File: src/rtl/rpn_pkg.sv
// Shared constants, error codes and FSM states for the RPN execution unit.
package rpn_pkg;

    localparam int DW = 8;

    localparam logic [2:0] OP_ADD  = 3'd0;
    localparam logic [2:0] OP_SUB  = 3'd1;
    localparam logic [2:0] OP_MUL  = 3'd2;
    localparam logic [2:0] OP_AND  = 3'd3;
    localparam logic [2:0] OP_OR   = 3'd4;
    localparam logic [2:0] OP_XOR  = 3'd5;
    localparam logic [2:0] OP_NEG  = 3'd6;
    localparam logic [2:0] OP_PEEK = 3'd7;

    localparam logic [1:0] ERR_NONE  = 2'd0;
    localparam logic [1:0] ERR_UNDER = 2'd1;
    localparam logic [1:0] ERR_OVER  = 2'd2;

    typedef enum logic [3:0] {
        S_IDLE,
        S_PUSH_NUM,
        S_POP_B,
        S_SETTLE,
        S_POP_A,
        S_EXEC,
        S_PUSH_RES,
        S_RESTORE,
        S_ERROR
    } state_t;

endpackage

File: src/rtl/rpn_alu.sv
// Purely combinational 8-bit operator datapath; b is the top-of-stack operand.
module rpn_alu
    import rpn_pkg::*;
(
    input  logic [2:0]    op,
    input  logic [DW-1:0] a,
    input  logic [DW-1:0] b,
    output logic [DW-1:0] res
);

    logic [2*DW-1:0] prod;

    assign prod = a * b;

    always_comb begin
        res = a;
        case (op)
            OP_ADD:  res = a + b;
            OP_SUB:  res = a - b;
            OP_MUL:  res = prod[DW-1:0];
            OP_AND:  res = a & b;
            OP_OR:   res = a | b;
            OP_XOR:  res = a ^ b;
            OP_NEG:  res = '0 - a;
            default: res = a;
        endcase
    end

endmodule

File: src/rtl/rpn_exec.sv
// Token-driven RPN executor and sole client of the operand stack.
// Pushes hold until acked or ACK_TIMEOUT expires; tokens are taken only in IDLE/ERROR.
module rpn_exec
    import rpn_pkg::*;
#(
    parameter int ACK_TIMEOUT = 8
) (
    input  logic          clk,
    input  logic          reset,
    input  logic          clr,
    input  logic          tok_valid,
    input  logic          tok_is_op,
    input  logic [DW-1:0] tok_dat,
    output logic          tok_ready,
    output logic          push,
    output logic [DW-1:0] push_dat,
    input  logic          push_ack,
    input  logic          pop,
    input  logic [DW-1:0] pop_dat,
    output logic          pop_ack,
    output logic          res_valid,
    output logic [DW-1:0] res_dat,
    output logic          err,
    output logic [1:0]    err_code
);

    localparam int CW = $clog2(ACK_TIMEOUT + 1);

    state_t        state, state_nx;
    logic [DW-1:0] a_q, b_q, num_q, result_q, res_q, res_nx, alu_res;
    logic [2:0]    op_q;
    logic [CW-1:0] cnt;
    logic [1:0]    err_code_q, err_code_nx;
    logic          ack_expired;

    rpn_alu u_alu (
        .op  (op_q),
        .a   (a_q),
        .b   (b_q),
        .res (alu_res)
    );

    // Only meaningful while a push is pending without ack.
    assign ack_expired = (cnt == CW'(ACK_TIMEOUT - 1));

    always_comb begin
        state_nx    = state;
        tok_ready   = 1'b0;
        push        = 1'b0;
        push_dat    = '0;
        pop_ack     = 1'b0;
        res_valid   = 1'b0;
        res_nx      = res_q;
        err_code_nx = err_code_q;
        case (state)
            S_IDLE: begin
                tok_ready = 1'b1;
                if (tok_valid) begin
                    if (!tok_is_op) begin
                        state_nx = S_PUSH_NUM;
                    end else if (tok_dat[2:0] == OP_NEG) begin
                        state_nx = S_POP_A;
                    end else if (tok_dat[2:0] == OP_PEEK) begin
                        if (pop) begin
                            res_valid = 1'b1;
                            res_nx    = pop_dat;
                        end else begin
                            state_nx    = S_ERROR;
                            err_code_nx = ERR_UNDER;
                        end
                    end else begin
                        state_nx = S_POP_B;
                    end
                end
            end
            S_PUSH_NUM: begin
                push     = 1'b1;
                push_dat = num_q;
                if (push_ack) begin
                    state_nx = S_IDLE;
                end else if (ack_expired) begin
                    state_nx    = S_ERROR;
                    err_code_nx = ERR_OVER;
                end
            end
            S_POP_B: begin
                if (pop) begin
                    pop_ack  = 1'b1;
                    state_nx = S_SETTLE;
                end else begin
                    state_nx    = S_ERROR;
                    err_code_nx = ERR_UNDER;
                end
            end
            S_SETTLE: state_nx = S_POP_A;
            S_POP_A: begin
                if (pop) begin
                    pop_ack  = 1'b1;
                    state_nx = S_EXEC;
                end else if (op_q == OP_NEG) begin
                    state_nx    = S_ERROR;
                    err_code_nx = ERR_UNDER;
                end else begin
                    state_nx = S_RESTORE;
                end
            end
            S_EXEC: state_nx = S_PUSH_RES;
            S_PUSH_RES: begin
                push     = 1'b1;
                push_dat = result_q;
                if (push_ack) begin
                    res_valid = 1'b1;
                    res_nx    = result_q;
                    state_nx  = S_IDLE;
                end else if (ack_expired) begin
                    state_nx    = S_ERROR;
                    err_code_nx = ERR_OVER;
                end
            end
            // Put b back so a failed binary op leaves the stack as it was.
            S_RESTORE: begin
                push     = 1'b1;
                push_dat = b_q;
                if (push_ack) begin
                    state_nx    = S_ERROR;
                    err_code_nx = ERR_UNDER;
                end else if (ack_expired) begin
                    state_nx    = S_ERROR;
                    err_code_nx = ERR_OVER;
                end
            end
            S_ERROR: begin
                tok_ready = 1'b1;
                if (clr) begin
                    state_nx    = S_IDLE;
                    err_code_nx = ERR_NONE;
                end
            end
            default: state_nx = S_IDLE;
        endcase
    end

    assign res_dat  = res_nx;
    assign err      = (state == S_ERROR);
    assign err_code = err_code_q;

    always_ff @(posedge clk) begin
        if (reset) begin
            state      <= S_IDLE;
            a_q        <= '0;
            b_q        <= '0;
            num_q      <= '0;
            result_q   <= '0;
            res_q      <= '0;
            op_q       <= '0;
            cnt        <= '0;
            err_code_q <= ERR_NONE;
        end else begin
            state      <= state_nx;
            res_q      <= res_nx;
            err_code_q <= err_code_nx;
            if (state == S_IDLE && tok_valid) begin
                op_q <= tok_dat[2:0];
                if (!tok_is_op) num_q <= tok_dat;
            end
            if (pop_ack && state == S_POP_B) b_q <= pop_dat;
            if (pop_ack && state == S_POP_A) a_q <= pop_dat;
            if (state == S_EXEC) result_q <= alu_res;
            cnt <= (push && !push_ack) ? cnt + 1'b1 : '0;
        end
    end

endmodule

File: config.mk
export PLATFORM = ihp-sg13g2
export DESIGN_NAME = rpn_exec
export DESIGN_NICKNAME = d
export VERILOG_FILES = /design/src/rtl/rpn_pkg.sv /design/src/rtl/rpn_alu.sv /design/src/rtl/rpn_exec.sv
export SDC_FILE = /design/constraint.sdc
export NUM_CORES = 1
export LEC_CHECK = 0
export BUFFER_PORTS_ARGS = -buffer_cell sg13g2_buf_2
export CORE_MARGIN = 20
export CORE_UTILIZATION = 55
export CTS_BUF_LIST = sg13g2_buf_16
export CTS_CLUSTER_SIZE = 5
export DETAILED_ROUTE_END_ITERATION = 7
export PLACE_DENSITY = 0.75
export SLEW_MARGIN = 10
export SYNTH_ARGS = -nofsm -noshare
export SYNTH_HDL_FRONTEND = slang
export SYNTH_SLANG_ARGS = --single-unit
File: constraint.sdc
create_clock -name clk -period 2.5 [get_ports clk]
set_clock_uncertainty 0.2 [all_clocks]
set_input_delay 0.5 -clock clk [delete_from_list [all_inputs] [get_ports clk]]
set_output_delay 0.5 -clock clk [all_outputs]
set_load 0.01 [all_outputs]
==> metrics.md <==
| Metric | Value |
|---|---|
| Peak supply drop | `~5500 µV` |
| Worst rel slew slack | `0.857` |
| Buffers plus inverters on the worst setup path | `2` |
| # setup viols final | `0` |
| Share of layout cells above drive strength 1 | `0.0897` |
| Slew Viols, Final | `0` |
| Ports | `between 40 and 50` |
| Unrepaired setup endpoints after global routing | `false` |
| Nets | `between 800 and 900` |
| Total negative slack | `0 ns` |
| Initial cell density of the core | `0.574` |
| R2R cell count | `13` |
| # rows | `32` |
| First-pass GRT wire length | `31,200 µm` |
| Fmax | `~0.42 GHz` |
| Total detailed-routing wirelength | `19,400 µm` |
| Ys flop type | `dfrbpq_1` |
| Core box area | `0.0152 mm²` |
| Antenna diode count | `0` |
| Hold Path Sink | `err_code[1]` |
| Worst hold start | `err_code[1]` |
| GPL Wtd Cong | `approximately 0.50` |
| Filler cells | `821` |
| Leakage | `376 nW` |
| Clock buffer depth | `2` |
| Worst Path Max Fanout | `8` |
| Cell count after synthesis | `between 600 and 700` |
| Power Dens Cells | `254 mW/mm²` |
| Clk sinks | `53` |
| Vias in the first global route | `4,942` |
| Dominant cells by area after synthesis | `dfrbpq_1 30%, nand2_1 10%, xnor2_1 8.6%, a21oi_1 8.1%, o21ai_1 5.4%` |
| FF-to-FF Start | `b_q[2]` |
| Placed Cells | `801` |
| Via density | `roughly 6.3` |
| R2R Path End | `result_q[7]` |
| Area leader, netlist | `dfrbpq_1` |
| Crit Path Class | `flop to flop` |
| Die area | `between 0.02 and 0.03 mm²` |
| CP max-delay cell | `dfrbpq_1` |
| Critical path's top delay family | `simple AND/OR/NAND/NOR gates` |
| CTS hold repair buffers | `0` |
| WHS Path Cells | `2` |
| WL per Instance | `23.8 µm` |
| Die W | `166 µm` |
| CP Cell Sequence | `buf_2 -> buf_1 -> nor4_1 -> a221oi_1 -> nor4_2 -> nor4_2 -> nor3_2 -> a21o_1 -> mux2_1 -> a21oi_2 -> nor3_1 -> nand3b_1 -> a221oi_1` |
| Die Ht | `166 µm` |
| Crit path required time | `2.32 ns` |
| Tightest Pin Transition | `0.359 ns` |
| Max incr delay on CP | `approximately 0.24 ns` |
| Top-count cell post-synth | `nand2_1` |
| Period Utilization, post-route | `0.956` |
| Clk Latency, worst-skew pair | `0.16 ns` |
| Num CTS Buffers | `9` |
| Most frequent cells after synthesis | `121 x nand2_1, 78 x a21oi_1, 53 x dfrbpq_1, 52 x o21ai_1, 52 x xnor2_1` |
| Drt first pass iters | `5` |
| Metal3 wire len | `~7900 µm` |
| Fin Hold WS | `0.0965 ns` |
| Max-fanout violation count | `0` |
| IO buf count | `45` |
| Post-route ant nets | `0` |
| Total number of vias | `approximately 5.2k` |
| Fin crit period | `2.39 ns` |
| Area delta synth->final | `13.2%` |
| Post-route setup slack | `0.110 ns` |
| DP Wirelength | `15,500 µm` |
| Reg clk slew, reported paths | `0.03 ns` |
| Post-DP Area | `~0.0095 mm²` |
| Synth top area share | `0.297` |
| Well-Tap Cells | `0` |
| Clock root buffer | `buf_16` |
| FF-to-FF setup slack | `about 0.11 ns` |
| Mean Syn Cell Area | `between 10 and 15 µm²` |
| Remaining Overflow, GRT | `0` |
| Hold WC Path Type | `flop to flop` |
| Largest net degree at the start of global routing | `9` |
| Post-synthesis sequential area ratio | `0.297` |
| Seq cells post-synth | `53` |
| H-tree Lvls | `3` |
| Initial antenna violation count | `0` |
| DRT Metal2 WL | `10,200 µm` |
| Number of max-cap violations | `0` |
| Metal4 Wirelength | `1260 µm` |
| Post-Layout Cell Count | `around 800` |
| CTS tree | `done` |
| Post-Syn Area | `0.00873 mm²` |
| Yosys warnings | `1` |
| CP Data Arrival Time | `2.21 ns` |
| GRT Overall Usage | `0.0945` |
| Critical path startpoint category | `flop` |
| Netlist cell types | `35` |
| DR DRC count | `0` |
| 1st-iter DRT viols | `374` |
| Final Cell Area | `0.00988 mm²` |
| Place WS | `about 0.15 ns` |
| Outcome | `completed` |
| Crit. End Element | `flop` |
| Hold Vio Cnt, Final | `0` |
## worst min-delay path, stage by stage, from the launching register on
cell      delay, ns
dfrbpq_1       0.18
a21oi_1        0.05
nor3_1         0.04
## cells in the final DEF (no fill, tap or decap), types with 17 or more instances in the layout
cell and n:
xnor2_1 52, nor2_1 46, a22oi_1 17, nor2b_1 32, dfrbpq_1 53, nand2_1 121, buf_1 54, a21oi_1 78
nor3_1 25, a221oi_1 18, buf_2 51, o21ai_1 52, tiehi 53, inv_1 35
## worst max path at each step
stage / end / depth (start not counted) / from
5_1_grt: result_q[7] / 13 / b_q[2]
3_3_place_gp: result_q[7] / 13 / b_q[2]
3_5_place_dp: result_q[7] / 13 / b_q[2]
6_report: result_q[7] / 13 / b_q[2]
2_1_floorplan: res_dat[0] / 6 / push_ack
4_1_cts: result_q[7] / 13 / b_q[2]
## sequential cells by signal, summed over array words and instances, names as in the netlist
register	cells
a_q	8
b_q	8
cnt	4
err_code	2
num_q	8
op_q	3
res_q	8
result_q	8
state	4
## where the power goes
group / internal [W] / switching, W
Sequential: 0.00121 / 0.0000264
Clock: 0.000527 / 0.000267
Combinational: 0.000187 / 0.000299
## through the flow
stage	utilization	power [W]
floorplan	-	0.00160
global placement	0.621	0.00170
detailed placement	0.621	0.00171
CTS	0.649	0.00251
global route	0.650	0.00260
finish	0.650	0.00251
## cell families after synthesis
| family | Yosys count | share of synthesized area |
|---|---|---|
| AO/OA/AOI/OAI | 174 | 0.200 |
| XOR/XNOR | 67 | 0.111 |
| buffers and inverters | 85 | 0.0775 |
| flip-flops | 53 | 0.297 |
| multiplexers | 6 | 0.0125 |
| other | 1 | 0.000831 |
| AND/OR/NAND/NOR | 312 | 0.301 |
## what timing repair did
item	CTS	global route
endpoints found under the hold margin	0	0
endpoints found under the setup margin	0	1
resized for setup	0	1
setup buffers	0	1
## area by class of cell
| class | count | area, µm² | area share |
|---|---|---|---|
| clock buffer | 9 | 408 | 0.0413 |
| clock inverter | 3 | 16.3 | 0.00165 |
| inverter | 32 | 174 | 0.0176 |
| multi-input combinational | 559 | 5450 | 0.551 |
| sequential | 53 | 2600 | 0.263 |
| tie | 53 | 385 | 0.0389 |
| timing repair buffer | 105 | 855 | 0.0865 |
## per-layer routing
metal	GRT usage	up-vias	part of all wire
Metal1	-	2567	-
Metal2	0.253	2345	0.53
Metal3	0.137	246	0.41
Metal4	0.00325	2	0.065
Metal5	0	-	0.00062
Note: power is estimated with default switching activity, not from simulation.
